`config.mk`:
```
export PLATFORM = asap7
export DESIGN_NAME = serial_ult
export DESIGN_NICKNAME = d
export VERILOG_FILES = /design/src/rtl/serial_ult.sv
export SDC_FILE = /design/constraint.sdc
export NUM_CORES = 1
export LEC_CHECK = 0
export ABC_AREA = 1
export BUFFER_PORTS_ARGS = -buffer_cell BUFx2_ASAP7_75t_R
export CAP_MARGIN = 25
export CORE_MARGIN = 1.5
export CORE_UTILIZATION = 50
export CORNER = TC
export DETAILED_ROUTE_END_ITERATION = 10
export GPL_ROUTABILITY_DRIVEN = 0
export PLACE_DENSITY = 0.72
export SYNTH_ARGS = -nofsm -noshare
export SYNTH_HDL_FRONTEND = slang
export SYNTH_SLANG_ARGS = --single-unit
```
`constraint.sdc`:
```
# times in ps, capacitances in fF
create_clock -name CLK -period 350 [get_ports CLK]
set_input_delay 35 -clock CLK [delete_from_list [all_inputs] [get_ports CLK]]
set_output_delay 35 -clock CLK [all_outputs]
set_load 0.5 [all_outputs]
```
`src/rtl/serial_ult.sv`:
```
`default_nettype none
// ============================================================================
// Module   : serial_ult
// Purpose  : Bit-serial, multi-cycle unsigned less-than / equality comparator.
//            Two width-bit operands are taken in through a valid/ready
//            handshake and scanned one bit per cycle, LSB first. The result
//            (O = I0 < I1, EQ = I0 == I1) is held until the consumer takes it.
// Ports    : CLK          rising-edge clock
//            ASYNCRESETN  asynchronous active-low reset
//            I0, I1       operands, sampled only on the accept edge
//            in_valid     operands present
//            in_ready     block can accept operands (IDLE)
//            O            result A < B (unsigned)
//            EQ           result A == B
//            out_valid    O/EQ valid (DONE)
//            out_ready    consumer takes the result
// Revision : 1.0  initial release
// ============================================================================
module serial_ult #(
  parameter int width = 4
) (
  input  logic             CLK,
  input  logic             ASYNCRESETN,
  input  logic [width-1:0] I0,
  input  logic [width-1:0] I1,
  input  logic             in_valid,
  output logic             in_ready,
  output logic             O,
  output logic             EQ,
  output logic             out_valid,
  input  logic             out_ready
);

  localparam int                 c_cnt_w = $clog2(width) + 1;
  localparam logic [c_cnt_w-1:0] c_last  = c_cnt_w'(width - 1);
  localparam logic [c_cnt_w-1:0] c_one   = c_cnt_w'(1);

  typedef enum logic [1:0] {
    S_IDLE = 2'd0,
    S_BUSY = 2'd1,
    S_DONE = 2'd2
  } state_t;

  state_t             r_state;
  logic [width-1:0]   r_a;
  logic [width-1:0]   r_b;
  logic               r_lt;
  logic               r_eq;
  logic [c_cnt_w-1:0] r_cnt;
  logic               r_o;
  logic               r_eq_out;

  logic w_bit_a;
  logic w_bit_b;
  logic w_diff;
  logic w_lt_next;
  logic w_eq_next;

  // One step of the LSB-first scan: a differing bit decides lt outright,
  // an equal bit carries forward whatever the lower bits decided.
  assign w_bit_a   = r_a[0];
  assign w_bit_b   = r_b[0];
  assign w_diff    = w_bit_a ^ w_bit_b;
  assign w_lt_next = (~w_bit_a & w_bit_b) | (~w_diff & r_lt);
  assign w_eq_next = r_eq & ~w_diff;

  always_ff @(posedge CLK or negedge ASYNCRESETN) begin
    if (!ASYNCRESETN) begin
      r_state  <= S_IDLE;
      r_a      <= '0;
      r_b      <= '0;
      r_lt     <= 1'b0;
      r_eq     <= 1'b0;
      r_cnt    <= '0;
      r_o      <= 1'b0;
      r_eq_out <= 1'b0;
    end else begin
      unique case (r_state)
        S_IDLE: begin
          if (in_valid) begin
            r_a     <= I0;
            r_b     <= I1;
            r_lt    <= 1'b0;
            r_eq    <= 1'b1;
            r_cnt   <= '0;
            r_state <= S_BUSY;
          end
        end
        S_BUSY: begin
          r_lt  <= w_lt_next;
          r_eq  <= w_eq_next;
          r_a   <= r_a >> 1;
          r_b   <= r_b >> 1;
          r_cnt <= r_cnt + c_one;
          if (r_cnt == c_last) begin
            // Publish the final step directly so the result is valid on
            // the same edge the state becomes DONE.
            r_o      <= w_lt_next;
            r_eq_out <= w_eq_next;
            r_state  <= S_DONE;
          end
        end
        S_DONE: begin
          if (out_ready) begin
            r_state <= S_IDLE;
          end
        end
        default: begin
          r_state <= S_IDLE;
        end
      endcase
    end
  end

  assign in_ready  = (r_state == S_IDLE);
  assign out_valid = (r_state == S_DONE);
  assign O         = r_o;
  assign EQ        = r_eq_out;

endmodule
`default_nettype wire

```
; ---- Word level (Yosys, flattened, before mapping)
; Index checks and enable logic that the tools add are counted.
[word_totals]
out_inout_bits = 4
word_cells = 41
ff_bits = 17
[op_classes]
reduce_logical = 5
eq_ne = 6
muxes = 14
n_addsub = 1
bitwise_logic = 7
[op_table]
columns = operator, count
row1 = 4-bit one-hot mux with 2 select lines, 2
row2 = 4-bit 2-to-1 mux, 2
row3 = 2-bit 2-to-1 mux, 3
row4 = 2-bit one-hot mux with 3 select lines, 1
row5 = 3-bit one-hot mux with 2 select lines, 1
row6 = "2-bit != test, second input constant", 2
row7 = 1-bit one-hot mux with 2 select lines, 2
row8 = 2-bit AND reduction, 2
row9 = "3-bit by 1-bit adder with 3-bit output, second input constant", 1
row10 = 1-bit bitwise AND, 3
row11 = "3-bit by 2-bit equality test with 1-bit output, second input constant", 1
row12 = 3-bit 2-to-1 mux, 1
row13 = 3-bit AND reduction, 1
row14 = "2-bit by 1-bit equality test with 1-bit output, second input constant", 1
row15 = "2-bit equality test, second input constant", 1
row16 = 2-bit logical NOT, 1
row17 = 1-bit 2-to-1 mux, 2
row18 = "2-bit by 1-bit != test with 1-bit output, second input constant", 1
row19 = 1-bit inverter, 2
row20 = 2-bit nonzero test, 1
row21 = 1-bit bitwise OR, 1
row22 = 1-bit XOR, 1

; ---- Longest topological paths before layout
; Gate-level depths: netlist of the first run.
[depth]
depth_word = 5
mapped_depth = 7
ltp_nobuf = 5

; ---- Worst setup path before layout of the first run
; OpenSTA, ideal clock, no wires.
[synth_timing]
path_kind = register to register
start = register r_state[0]
end = register r_cnt[2]
stages_incl_launch_ff = 6
n_path_buf = 1
required_time_ps = 322.1
t_arrival_ps = 162.9
slack_ps = 159.2
setup_time_ps = 27.9
path_cell_list = DFFASRHQNx1 BUFx12f INVx8 OAI21x1 NOR2x2 OAI21x1
[synth_between]
elab_chain_len = 3
word_cells_on_any_way = 6
cone_classes = eq/ne: 2 / mux: 1 / reduce/logical: 3
[synth_lines]
columns = item, line
row1 = "start, declared", 44  ; state_t r_state;
row2 = "start signal, assigned", 69  ; r_state <= S_IDLE;
row3 = "start signal, assigned", 86  ; r_state <= S_BUSY;
row4 = "start signal, assigned", 100  ; r_state <= S_DONE;
row5 = 2-bit by 1-bit equality test with 1-bit output or 2-bit logical NOT (tied branches), 78  ; unique case (r_state)
row6 = 2-bit nonzero test (no line) or 2-bit != test (tied branches), --
row7 = 2-bit AND reduction (no line), --
row8 = "end signal, assigned", 94  ; r_cnt <= r_cnt + c_one;
row9 = "end, declared", 49  ; logic [c_cnt_w-1:0] r_cnt;
; Several ways; a longest one is shown, not always the timed one.
; A chain may end at the register's enable or synchronous reset.

; ---- Worst setup path after layout of the first run
[layout_timing]
start = register r_state[0]
end = output in_ready
[layout_between]
elab_chain_len = 1
[layout_lines]
columns = item, line
row1 = 2-bit logical NOT, 115  ; assign in_ready = (r_state == S_IDLE);
row2 = "end, declared", 27  ; output logic in_ready,
; Every way passes these cells.

==> flow_results.xml, run 1 <==
<?xml version="1.0" encoding="UTF-8"?>
<metrics>
  <group name="clock_tree">
    <metric name="cts-buffers-inserted" unit="">3</metric>
    <metric name="h-tree-depth" unit="">1</metric>
    <metric name="clk_latency" unit="ps">45</metric>
    <metric name="cts_sinks" unit="">17</metric>
    <metric name="cts_tree" unit="">built</metric>
    <metric name="clock_tree.buffer_depth" unit="">2</metric>
    <metric name="clk_transition_reported_paths" unit="ps">32</metric>
    <metric name="postCtsResizedCells" unit="">0</metric>
    <metric name="cts_setup_buffers" unit="">0</metric>
    <metric name="clk_root_buffer_cell" unit="">BUFx2</metric>
  </group>
  <group name="logic_synthesis">
    <metric name="synth_seq_area_share" unit="">0.429</metric>
    <metric name="synthesis.instances" unit="">99</metric>
    <metric name="synth_adder_area_share" unit="">0.00873</metric>
    <metric name="yosys.cell_types.count" unit="">20</metric>
    <metric name="main_combinational_cell_family_by_area_after_synthesis" unit="">simple AND/OR/NAND/NOR gates</metric>
    <metric name="synth_xor_area_frac" unit="">0</metric>
    <metric name="avgSynthCellArea" unit="um2">0.152</metric>
    <metric name="ys_top_cells_by_area" unit="">DFFASRHQNx1 (43%), NAND2x1 (11%), AOI21x1 (7.0%)</metric>
    <metric name="synth_compound_gate_area_share" unit="">0.172</metric>
    <metric name="synth-seq-cells" unit="">17</metric>
    <metric name="yosys_warnings" unit="">1</metric>
    <metric name="post_synthesis_cell_area" unit="um2">15.0</metric>
    <metric name="synth-simple-area-share" unit="">0.287</metric>
    <metric name="synth.top_cell.area_share" unit="">0.429</metric>
    <metric name="post-synth-top-area-cell" unit="">DFFASRHQNx1</metric>
  </group>
  <group name="worst_setup_path">
    <metric name="crit_arrival" unit="ps">235</metric>
    <metric name="timing.critical_path.to_type" unit="">output pin</metric>
    <metric name="required" unit="ps">315</metric>
    <metric name="worst-setup-path-type" unit="">flip-flop to output pin</metric>
    <metric name="critical_path.startpoint_type" unit="">flip-flop</metric>
    <metric name="critical_path.max_fanout" unit="">6</metric>
  </group>
  <group name="cells_and_area">
    <metric name="seq_area" unit="um2">6.44</metric>
    <metric name="multi_input_area" unit="um2">7.03</metric>
    <metric name="nNetsFinal" unit="">144</metric>
    <metric name="drive_gt1_frac" unit="">0.328</metric>
    <metric name="fill_cells" unit="">165</metric>
    <metric name="layout_common_cells" unit="">NAND2x1 (19), BUFx2 (19), DFFASRHQNx1 (17), TIEHIx1 (17), INVx1 (11)</metric>
    <metric name="layout-area-overhead-vs-synth" unit="%">17.2</metric>
    <metric name="finalInstanceArea" unit="um2">17.6</metric>
    <metric name="diodes" unit="">0</metric>
  </group>
  <group name="floorplan">
    <metric name="die_x" unit="um">8.48</metric>
    <metric name="placement_rows" unit="">19</metric>
    <metric name="die_y" unit="um">8.48</metric>
    <metric name="initial_utilization" unit="">0.537</metric>
    <metric name="core" unit="um2">28.0</metric>
    <metric name="top_level_ports" unit="">16</metric>
    <metric name="fp.dieArea" unit="um2">72.0</metric>
  </group>
  <group name="grt">
    <metric name="groute.usage.overall" unit="">0.0421</metric>
    <metric name="grt_max_degree" unit="">18</metric>
    <metric name="grt_first_pass_wirelength" unit="um">383</metric>
    <metric name="grt-ovfl-total" unit="">0</metric>
    <metric name="first_global_vias" unit="">895</metric>
  </group>
  <group name="power">
    <metric name="powerDensity" unit="nW/um2">20000</metric>
    <metric name="swShare" unit="">0.465</metric>
    <metric name="pwr-share-clk" unit="">0.111</metric>
    <metric name="static_leakage_power" unit="nW">10.7</metric>
    <metric name="switching_power_total" unit="mW">0.164</metric>
    <metric name="seq_power_share" unit="">0.355</metric>
    <metric name="comb_power_share" unit="">0.534</metric>
    <metric name="p_int" unit="mW">0.188</metric>
    <metric name="ir_worst_vdd" unit="mV">7.72</metric>
  </group>
  <group name="drt">
    <metric name="detail_route.vias_per_cell" unit="">5.14</metric>
    <metric name="drt_pass1_iterations" unit="">2</metric>
    <metric name="drt.antenna.violating_nets" unit="">0</metric>
    <metric name="detailroute.via_count" unit="">868</metric>
    <metric name="drcViolationCount" unit="">0</metric>
    <metric name="dr_wl_m4" unit="um">26</metric>
    <metric name="wl_m2" unit="um">80</metric>
    <metric name="wirelength_per_cell" unit="um">1.31</metric>
    <metric name="detail_route.iter0.violations" unit="">22</metric>
    <metric name="wl" unit="um">221</metric>
    <metric name="detailroute.wirelength.m3" unit="um">109</metric>
  </group>
  <group name="job">
    <metric name="timing.max_cap.violations" unit="">0</metric>
  </group>
  <group name="placed_design">
    <metric name="portBuffers" unit="">15</metric>
    <metric name="post-dp-hpwl" unit="um">176</metric>
    <metric name="post_dp_cell_area" unit="um2">17.1</metric>
    <metric name="post-place-ws" unit="ps">98.7</metric>
  </group>
  <group name="sta">
    <metric name="worst_slew_pin_slew" unit="ps">124</metric>
    <metric name="setup-tns-final" unit="ps">0</metric>
    <metric name="setup_repair_after_global_routing_missed_its_margin" unit="">no</metric>
    <metric name="max_freq" unit="GHz">3.71</metric>
    <metric name="finalClockSkew" unit="ps">4.57</metric>
    <metric name="maxSlewViolCount" unit="">0</metric>
    <metric name="finalWorstSetupSlack" unit="ps">80.3</metric>
    <metric name="timing.slew.headroom" unit="">0.613</metric>
    <metric name="setup_violations" unit="">0</metric>
    <metric name="final.period_utilization" unit="">0.771</metric>
    <metric name="timing.final.hold_violations" unit="">0</metric>
    <metric name="final_period_minus_worst_setup_slack" unit="ps">270</metric>
  </group>
  <group name="status">
    <metric name="result_of_the_run" unit="">finished clean</metric>
  </group>
  <group name="hold_path">
    <metric name="timing.hold.worst.class" unit="">primary input to flip-flop</metric>
  </group>
</metrics>
## timing repair
item,4_1_cts,5_1_grt
hold buffers,1,0
endpoints found under the setup margin,0,0
hold endpoints to repair,17,0
## worst paths after layout
kind / startpoint / endpoint / slack, ps / cells after the start
setup / recovery: r_state[0] / in_ready / 80 / 3
hold / removal: I1[3] / r_b[3] / 7 / 3
setup reg to reg: r_state[0] / r_a[0] / 96 / 3
hold reg to reg: r_b[3] / r_b[3] / 57 / 1
max in group asynchronous: ASYNCRESETN / r_b[2] / 319 / 2
min in group asynchronous: ASYNCRESETN / EQ / 8 / 2
## metal layers
layer | share of wire | GRT usage
M7 | 0 | 0
M6 | 0 | 0
M5 | 0.023 | 0.0131
M4 | 0.12 | 0.0229
M3 | 0.49 | 0.0809
M2 | 0.36 | 0.0898
## cell usage after synthesis (all sizes together)
cell type  instances
NOR2               7
DFFASRHQN         17
OAI22              2
OR2                1
TIEHI              1
BUF                4
MAJ                1
OAI21              8
OA21               3
NAND3              1
NAND2             25
AND2               6
AOI21              9
OR3                1
INV               13
## state kept, by name, indices dropped and copies added, names as in the netlist
| signal | count |
|---|---|
| EQ | 1 |
| O | 1 |
| r_a | 4 |
| r_b | 4 |
| r_cnt | 3 |
| r_eq | 1 |
| r_lt | 1 |
| r_state | 2 |
## area by class of cell
cell class / count / share of cell area
tie: 17 / 0.0422
tap: 38 / 0.0629
sequential: 17 / 0.366
timing repair buffer: 16 / 0.0662
multi-input combinational: 64 / 0.399
inverter: 13 / 0.0397
clock buffer: 4 / 0.0240
## kinds of logic after synthesis
| kind of cell | after synthesis |
|---|---|
| buffers and inverters | 17 |
| other | 1 |
| and+or+nand+nor | 41 |
| DFF | 17 |
| adders and majority gates | 1 |
| AOI/OAI and AO/OA | 22 |
## critical path, stage by stage, from the launching register on
cell         delay, ps
DFFASRHQNx1        107
NAND2x1             47
INVx1               14
BUFx2               21
## power by group through the flow
| stage | combinational, mW | clock [mW] | sequential [mW] |
|---|---|---|---|
| 3_5_place_dp | 0.189 | 0 | 0.127 |
| 3_3_place_gp | 0.188 | 0 | 0.126 |
| 6_report | 0.188 | 0.0390 | 0.125 |
| 5_1_grt | 0.198 | 0.0415 | 0.127 |
| 4_1_cts | 0.190 | 0.0399 | 0.125 |
| 2_1_floorplan | 0.203 | 0 | 0.116 |
## through the flow
| stage | utilization | power [mW] | std cells | hold slack, ps |
|---|---|---|---|---|
| after CTS | 0.629 | 0.355 | 169 | 5.02 |
| final | 0.629 | 0.352 | 169 | 6.89 |
| after detailed placement | 0.612 | 0.316 | 164 | 48.0 |
| after global placement | 0.612 | 0.314 | 164 | 47.9 |
| after floorplan | - | 0.318 | 115 | 13.8 |
| after global routing | 0.629 | 0.366 | 169 | 5.07 |
Power figures use the tool's default switching activity.
==> run 2, diff against run 1 <==
--- a/config.mk
+++ b/config.mk
@@ -13,7 +13,7 @@
 export CORNER = TC
 export DETAILED_ROUTE_END_ITERATION = 10
 export GPL_ROUTABILITY_DRIVEN = 0
-export PLACE_DENSITY = 0.72
+export PLACE_DENSITY = 0.75
 export SYNTH_ARGS = -nofsm -noshare
 export SYNTH_HDL_FRONTEND = slang
 export SYNTH_SLANG_ARGS = --single-unit
==> constraint.sdc (replaced) <==
# times in ps, capacitances in fF
create_clock -name CLK -period 234 [get_ports CLK]
set_input_delay 23.4 -clock CLK [delete_from_list [all_inputs] [get_ports CLK]]
set_output_delay 23.4 -clock CLK [all_outputs]
set_load 0.5 [all_outputs]
==> run 2 against run 1 <==
- register-to-register slack lost 66 ps
- clock skew shrank 1.3 ps
- via count grew 6.1%
- critical path type unchanged
- clock power grew 14%
==> flow_results.xml, run 2 (synthesis gave the netlist of run 1 again) <==
<?xml version="1.0" encoding="UTF-8"?>
<metrics>
  <group name="status">
    <metric name="result_of_the_run" unit="">finished clean</metric>
  </group>
  <group name="cells_and_area">
    <metric name="fill_cells" unit="">168</metric>
    <metric name="drive_gt1_frac" unit="">0.371</metric>
    <metric name="layout-area-overhead-vs-synth" unit="%">21.1</metric>
    <metric name="multi_input_area" unit="um2">7.03</metric>
    <metric name="registers_with_the_most_flip_flops" unit="">r_a (4), r_b (4), r_cnt (3)</metric>
    <metric name="seq_area" unit="um2">6.44</metric>
    <metric name="nNetsFinal" unit="">153</metric>
    <metric name="layout.cells.non_filler" unit="">178</metric>
    <metric name="layout_common_cells" unit="">BUFx2 (24), NAND2x1 (19), DFFASRHQNx1 (17), TIEHIx1 (17), INVx1 (11)</metric>
    <metric name="mostFrequentLayoutCell" unit="">BUFx2</metric>
    <metric name="diodes" unit="">0</metric>
  </group>
  <group name="worst_setup_path">
    <metric name="critical_path.top_delay_family" unit="">buffers and inverters</metric>
    <metric name="cp_slowest_cell" unit="">DFFASRHQNx1</metric>
    <metric name="required" unit="ps">211</metric>
    <metric name="worst-setup-path-type" unit="">flip-flop to output pin</metric>
    <metric name="critical_path.max_fanout" unit="">6</metric>
    <metric name="crit_arrival" unit="ps">199</metric>
    <metric name="critical_path.startpoint_type" unit="">flip-flop</metric>
    <metric name="critical_path.cell_chain" unit="">BUFx3, NAND2x1, INVx1, BUFx2</metric>
    <metric name="timing.critical_path.to_type" unit="">output pin</metric>
    <metric name="buf_inv_on_cp" unit="">3</metric>
    <metric name="max_stage_delay" unit="ps">60</metric>
  </group>
  <group name="drt">
    <metric name="detail_route.vias_per_cell" unit="">5.17</metric>
    <metric name="detailroute.via_count" unit="">921</metric>
    <metric name="wl" unit="um">229</metric>
    <metric name="drt.antenna.violating_nets" unit="">0</metric>
    <metric name="drcViolationCount" unit="">0</metric>
    <metric name="detail_route.iter0.violations" unit="">31</metric>
    <metric name="drt_pass1_iterations" unit="">2</metric>
    <metric name="wirelength_per_cell" unit="um">1.29</metric>
  </group>
  <group name="hold_path">
    <metric name="timing.hold.worst.class" unit="">primary input to flip-flop</metric>
  </group>
  <group name="clock_tree">
    <metric name="clock_tree.buffer_depth" unit="">2</metric>
    <metric name="cts-buffers-inserted" unit="">3</metric>
    <metric name="clk_transition_reported_paths" unit="ps">31</metric>
    <metric name="h-tree-depth" unit="">1</metric>
    <metric name="cts_tree" unit="">built</metric>
    <metric name="clk_latency" unit="ps">44</metric>
    <metric name="cts_sinks" unit="">17</metric>
    <metric name="clk_root_buffer_cell" unit="">BUFx2</metric>
  </group>
  <group name="grt">
    <metric name="grt_first_pass_wirelength" unit="um">400</metric>
    <metric name="groute.usage.overall" unit="">0.0436</metric>
    <metric name="first_global_vias" unit="">927</metric>
    <metric name="grt_max_degree" unit="">18</metric>
    <metric name="grt-ovfl-total" unit="">0</metric>
  </group>
  <group name="power">
    <metric name="seq_power_share" unit="">0.324</metric>
    <metric name="swShare" unit="">0.468</metric>
    <metric name="p_int" unit="mW">0.282</metric>
    <metric name="switching_power_total" unit="mW">0.248</metric>
    <metric name="comb_power_share" unit="">0.592</metric>
    <metric name="pwr-share-clk" unit="">0.084</metric>
    <metric name="ir_worst_vdd" unit="mV">14.7</metric>
    <metric name="static_leakage_power" unit="nW">11.4</metric>
    <metric name="powerDensity" unit="nW/um2">29100</metric>
  </group>
  <group name="placed_design">
    <metric name="post-dp-hpwl" unit="um">178</metric>
    <metric name="portBuffers" unit="">15</metric>
    <metric name="numPlacedInstances" unit="">168</metric>
  </group>
  <group name="sta">
    <metric name="timing.final.hold_violations" unit="">0</metric>
    <metric name="setup_violations" unit="">0</metric>
    <metric name="maxSlewViolCount" unit="">0</metric>
    <metric name="setup-tns-final" unit="ps">0</metric>
    <metric name="final.period_utilization" unit="">0.949</metric>
    <metric name="setup_repair_after_global_routing_missed_its_margin" unit="">no</metric>
    <metric name="max_freq" unit="GHz">4.50</metric>
    <metric name="worst_slew_pin_slew" unit="ps">85.9</metric>
    <metric name="final_period_minus_worst_setup_slack" unit="ps">222</metric>
    <metric name="timing.slew.headroom" unit="">0.732</metric>
    <metric name="finalClockSkew" unit="ps">3.30</metric>
  </group>
  <group name="floorplan">
    <metric name="placement_rows" unit="">19</metric>
    <metric name="die_y" unit="um">8.48</metric>
    <metric name="fp.dieArea" unit="um2">72.0</metric>
    <metric name="top_level_ports" unit="">16</metric>
    <metric name="initial_utilization" unit="">0.537</metric>
    <metric name="die_x" unit="um">8.48</metric>
    <metric name="core" unit="um2">28.0</metric>
  </group>
  <group name="job">
    <metric name="timing.max_cap.violations" unit="">0</metric>
  </group>
</metrics>
-- run 2: path summary, 6_finish.rpt --
path | slack [ps] | from | cells past startpoint | endpoint
max | 12 | r_state[0] | 4 | in_ready
min | 4 | in_valid | 3 | r_a[3]
max reg2reg | 30 | r_state[0] | 5 | r_cnt[2]
min reg2reg | 56 | r_b[3] | 1 | r_b[3]
max in group asynchronous | 198 | ASYNCRESETN | 3 | r_state[0]
min in group asynchronous | 13 | ASYNCRESETN | 3 | r_a[1]
-- run 2: timing repair --
item | 4_1_cts | 5_1_grt
hold buffers | 5 | 0
endpoints found under the setup margin | 1 | 0
gates resized for setup | 0 | 0
setup buffers | 1 | 0
endpoints found under the hold margin | 20 | 0
-- run 2: layer usage --
| metal | vias up | part of all wire | GRT usage | routed length (um) |
|---|---|---|---|---|
| M3 | 29 | 0.48 | 0.0823 | 109 |
| M6 | 0 | 0 | 0 | 0 |
| M1 | 370 | - | - | - |
| M5 | 0 | 0.044 | 0.0155 | 10 |
| M7 | - | 0 | 0 | 0 |
| M4 | 8 | 0.074 | 0.0176 | 17 |
| M2 | 514 | 0.40 | 0.0984 | 92 |
-- run 2: layout make-up --
type                            instances  share of cell area
Multi-Input combinational cell         64               0.386
Sequential cell                        17               0.354
Timing Repair Buffer                   25               0.104
Tap cell                               38              0.0608
Tie cell                               17              0.0408
Inverter                               13              0.0384
Clock buffer                            4              0.0160
-- run 2: metrics by stage --
| step | setup WS [ps] | total power [mW] | hold WS (ps) | util | area, um2 |
|---|---|---|---|---|---|
| after detailed placement | 26.1 | 0.486 | 36.7 | 0.624 | 17.5 |
| after floorplan | 43.2 | 0.476 | 2.24 | - | 15.7 |
| after CTS | 10.6 | 0.533 | 3.87 | 0.651 | 18.2 |
| after global routing | 4.56 | 0.553 | 4.00 | 0.651 | 18.2 |
| after global placement | 30.0 | 0.483 | 36.0 | 0.624 | 17.5 |
| final | 11.8 | 0.530 | 3.63 | 0.651 | 18.2 |
-- run 2: power by group through the flow --
stage / sequential, mW / combinational, mW / clock (mW)
final: 0.172 / 0.313 / 0.0446
after global routing: 0.174 / 0.331 / 0.0472
after CTS: 0.172 / 0.316 / 0.0449
after detailed placement: 0.179 / 0.307 / 0
after global placement: 0.178 / 0.305 / 0
after floorplan: 0.173 / 0.303 / 0
-- run 2: worst register-to-register path, delay by kind of cell, from the launching register on --
family | cells | stage delay [ps]
AOI/OAI and AO/OA | 2 | 56
buffers and inverters | 2 | 45
DFF | 1 | 59
and+or+nand+nor | 1 | 30
==> run 3, diff against run 2 <==
--- a/config.mk
+++ b/config.mk
@@ -13,6 +13,7 @@
 export CORNER = TC
 export DETAILED_ROUTE_END_ITERATION = 10
 export GPL_ROUTABILITY_DRIVEN = 0
+export MAX_ROUTING_LAYER = M5
 export PLACE_DENSITY = 0.75
 export SYNTH_ARGS = -nofsm -noshare
 export SYNTH_HDL_FRONTEND = slang
==> run 3 against run 2 <==
- final cell count unchanged
- first-iteration DRC count is 6.5% lower
- count of clock-buffer cells in the layout unchanged
- cell area is the same
- utilization is the same
- non-clock buffer count unchanged
- highest routed layer unchanged
- critical path type unchanged
- sequential share of layout area unchanged
- sequential cell count did not move
- largest power group unchanged
- fmax shrank 0.14%
- die area is the same
- setup slack got worse by 0.30 ps
==> flow_results.xml, run 3 (synthesis gave the netlist of run 1 again) <==
<?xml version="1.0" encoding="UTF-8"?>
<metrics>
  <group name="status">
    <metric name="result_of_the_run" unit="">finished clean</metric>
  </group>
  <group name="drt">
    <metric name="wl" unit="um">238</metric>
    <metric name="drt.antenna.violating_nets" unit="">0</metric>
    <metric name="wl_m2" unit="um">101</metric>
    <metric name="drcViolationCount" unit="">0</metric>
    <metric name="dr_wl_m4" unit="um">9</metric>
    <metric name="drt_pass1_iterations" unit="">3</metric>
    <metric name="detailroute.via_count" unit="">904</metric>
    <metric name="detail_route.iter0.violations" unit="">29</metric>
    <metric name="detailroute.wirelength.m3" unit="um">116</metric>
    <metric name="detail_route.vias_per_cell" unit="">5.08</metric>
    <metric name="wirelength_per_cell" unit="um">1.34</metric>
  </group>
  <group name="worst_setup_path">
    <metric name="critical_path.max_fanout" unit="">6</metric>
    <metric name="critical_path.startpoint_type" unit="">flip-flop</metric>
    <metric name="worst-r2r-cell-count" unit="">6</metric>
    <metric name="critical_path.cell_chain" unit="">BUFx3, NAND2x1, INVx1, BUFx2</metric>
    <metric name="max_stage_delay" unit="ps">60</metric>
    <metric name="crit_arrival" unit="ps">199</metric>
    <metric name="critical_path.reg2reg.endpoint" unit="">r_b[0]</metric>
    <metric name="r2r_start" unit="">r_state[0]</metric>
    <metric name="cp_slowest_cell" unit="">DFFASRHQNx1</metric>
    <metric name="setup.worst_path.start" unit="">r_state[0]</metric>
    <metric name="required" unit="ps">211</metric>
    <metric name="worst-setup-path-type" unit="">flip-flop to output pin</metric>
    <metric name="worst-r2r-setup-slack" unit="ps">28</metric>
    <metric name="timing.critical_path.to_type" unit="">output pin</metric>
  </group>
  <group name="cells_and_area">
    <metric name="fill_cells" unit="">175</metric>
    <metric name="nNetsFinal" unit="">153</metric>
    <metric name="mostFrequentLayoutCell" unit="">BUFx2</metric>
    <metric name="layout_common_cells" unit="">BUFx2 (24), NAND2x1 (19), DFFASRHQNx1 (17), TIEHIx1 (17), INVx1 (11)</metric>
    <metric name="registers_with_the_most_flip_flops" unit="">r_a (4), r_b (4), r_cnt (3)</metric>
    <metric name="drive_gt1_frac" unit="">0.371</metric>
    <metric name="layout-area-overhead-vs-synth" unit="%">21.1</metric>
    <metric name="diodes" unit="">0</metric>
    <metric name="finalInstanceArea" unit="um2">18.2</metric>
  </group>
  <group name="sta">
    <metric name="timing.final.hold_violations" unit="">0</metric>
    <metric name="finalClockSkew" unit="ps">3.77</metric>
    <metric name="setup_repair_after_global_routing_missed_its_margin" unit="">no</metric>
    <metric name="worst_slew_pin_slew" unit="ps">88.9</metric>
    <metric name="max_freq" unit="GHz">4.49</metric>
    <metric name="setup_violations" unit="">0</metric>
    <metric name="timing.slew.headroom" unit="">0.722</metric>
    <metric name="final.period_utilization" unit="">0.951</metric>
    <metric name="maxSlewViolCount" unit="">0</metric>
    <metric name="setup-tns-final" unit="ps">0</metric>
    <metric name="final_period_minus_worst_setup_slack" unit="ps">222</metric>
  </group>
  <group name="floorplan">
    <metric name="core" unit="um2">28.0</metric>
    <metric name="top_level_ports" unit="">16</metric>
    <metric name="fp.dieArea" unit="um2">72.0</metric>
    <metric name="placement_rows" unit="">19</metric>
    <metric name="die_x" unit="um">8.48</metric>
    <metric name="initial_utilization" unit="">0.537</metric>
    <metric name="die_y" unit="um">8.48</metric>
  </group>
  <group name="hold_path">
    <metric name="hold_start" unit="">in_valid</metric>
    <metric name="timing.hold.worst.class" unit="">primary input to flip-flop</metric>
    <metric name="min_delay_worst_endpoint" unit="">r_a[3]</metric>
    <metric name="holdPathStages" unit="">3</metric>
  </group>
  <group name="placed_design">
    <metric name="portBuffers" unit="">15</metric>
    <metric name="post-dp-hpwl" unit="um">181</metric>
    <metric name="post_dp_cell_area" unit="um2">17.5</metric>
  </group>
  <group name="power">
    <metric name="powerDensity" unit="nW/um2">29200</metric>
    <metric name="static_leakage_power" unit="nW">11.4</metric>
    <metric name="ir_worst_vdd" unit="mV">10.7</metric>
  </group>
  <group name="grt">
    <metric name="first_global_vias" unit="">916</metric>
    <metric name="gr-usage-m4" unit="">0.0141</metric>
    <metric name="grt_max_degree" unit="">18</metric>
    <metric name="groute.usage.overall" unit="">0.0569</metric>
    <metric name="globalRoutem2Util" unit="">0.0933</metric>
    <metric name="grt-ovfl-total" unit="">0</metric>
    <metric name="grt_first_pass_wirelength" unit="um">395</metric>
    <metric name="grt.m3_usage" unit="">0.0894</metric>
    <metric name="globalRoute.busiestLayer" unit="">M2</metric>
  </group>
  <group name="clock_tree">
    <metric name="clk_transition_reported_paths" unit="ps">31</metric>
    <metric name="clk_latency" unit="ps">45</metric>
    <metric name="cts_tree" unit="">built</metric>
    <metric name="cts_sinks" unit="">17</metric>
    <metric name="clock_tree.buffer_depth" unit="">2</metric>
    <metric name="cts-buffers-inserted" unit="">3</metric>
    <metric name="h-tree-depth" unit="">1</metric>
    <metric name="clk_root_buffer_cell" unit="">BUFx2</metric>
    <metric name="postCtsResizedCells" unit="">0</metric>
  </group>
  <group name="job">
    <metric name="timing.max_cap.violations" unit="">0</metric>
  </group>
</metrics>
## run 3: worst max-delay path: cells and delay by family, from the launching register on
family	cells	cell delay, ps
buf+inv	3	64
flops	1	60
simple gates	1	29
## run 3: metal layers
metal | vias up | share of wire
M7 | - | 0
M6 | 0 | 0
M5 | 0 | 0.038
M4 | 11 | 0.038
M3 | 23 | 0.49
M2 | 501 | 0.42
M1 | 369 | -
## run 3: area by class of cell
type	instances	area, um2	area share
Sequential cell	17	6.44	0.354
Inverter	13	0.700	0.0384
Timing Repair Buffer	25	1.90	0.104
Tie cell	17	0.744	0.0408
Clock buffer	4	0.292	0.0160
Tap cell	38	1.11	0.0608
Multi-Input combinational cell	64	7.03	0.386
## run 3: worst max path at each step
| stage | endpoint | slack, ps | depth (start not counted) |
|---|---|---|---|
| finish | in_ready | 12 | 4 |
| global route | in_ready | 8 | 4 |
| CTS | in_ready | 12 | 4 |
| detailed placement | r_cnt[2] | 28 | 5 |
| global placement | r_cnt[2] | 30 | 5 |
| floorplan | r_cnt[2] | 43 | 5 |
## run 3: report_power, final
part | total (mW) | switching (mW) | internal (mW)
combinational | 0.314 | 0.192 | 0.122
clock | 0.0453 | 0.0279 | 0.0175
sequential | 0.172 | 0.0299 | 0.142
## run 3: through the flow
stage / utilization / setup slack (ps) / total power, mW / std cells / hold slack, ps
after floorplan: - / 43.2 / 0.476 / 115 / 2.24
after global placement: 0.624 / 29.9 / 0.483 / 168 / 36.1
after detailed placement: 0.624 / 27.9 / 0.487 / 168 / 36.4
after CTS: 0.651 / 11.6 / 0.535 / 178 / 3.39
after global routing: 0.651 / 7.54 / 0.551 / 178 / 3.88
final: 0.651 / 11.5 / 0.531 / 178 / 4.04
## run 3: what timing repair did
item / in CTS / in global routing
setup buffers: 1 / 0
hold buffers: 5 / 0
hold endpoints to repair: 20 / 0
setup endpoints to repair: 1 / 0
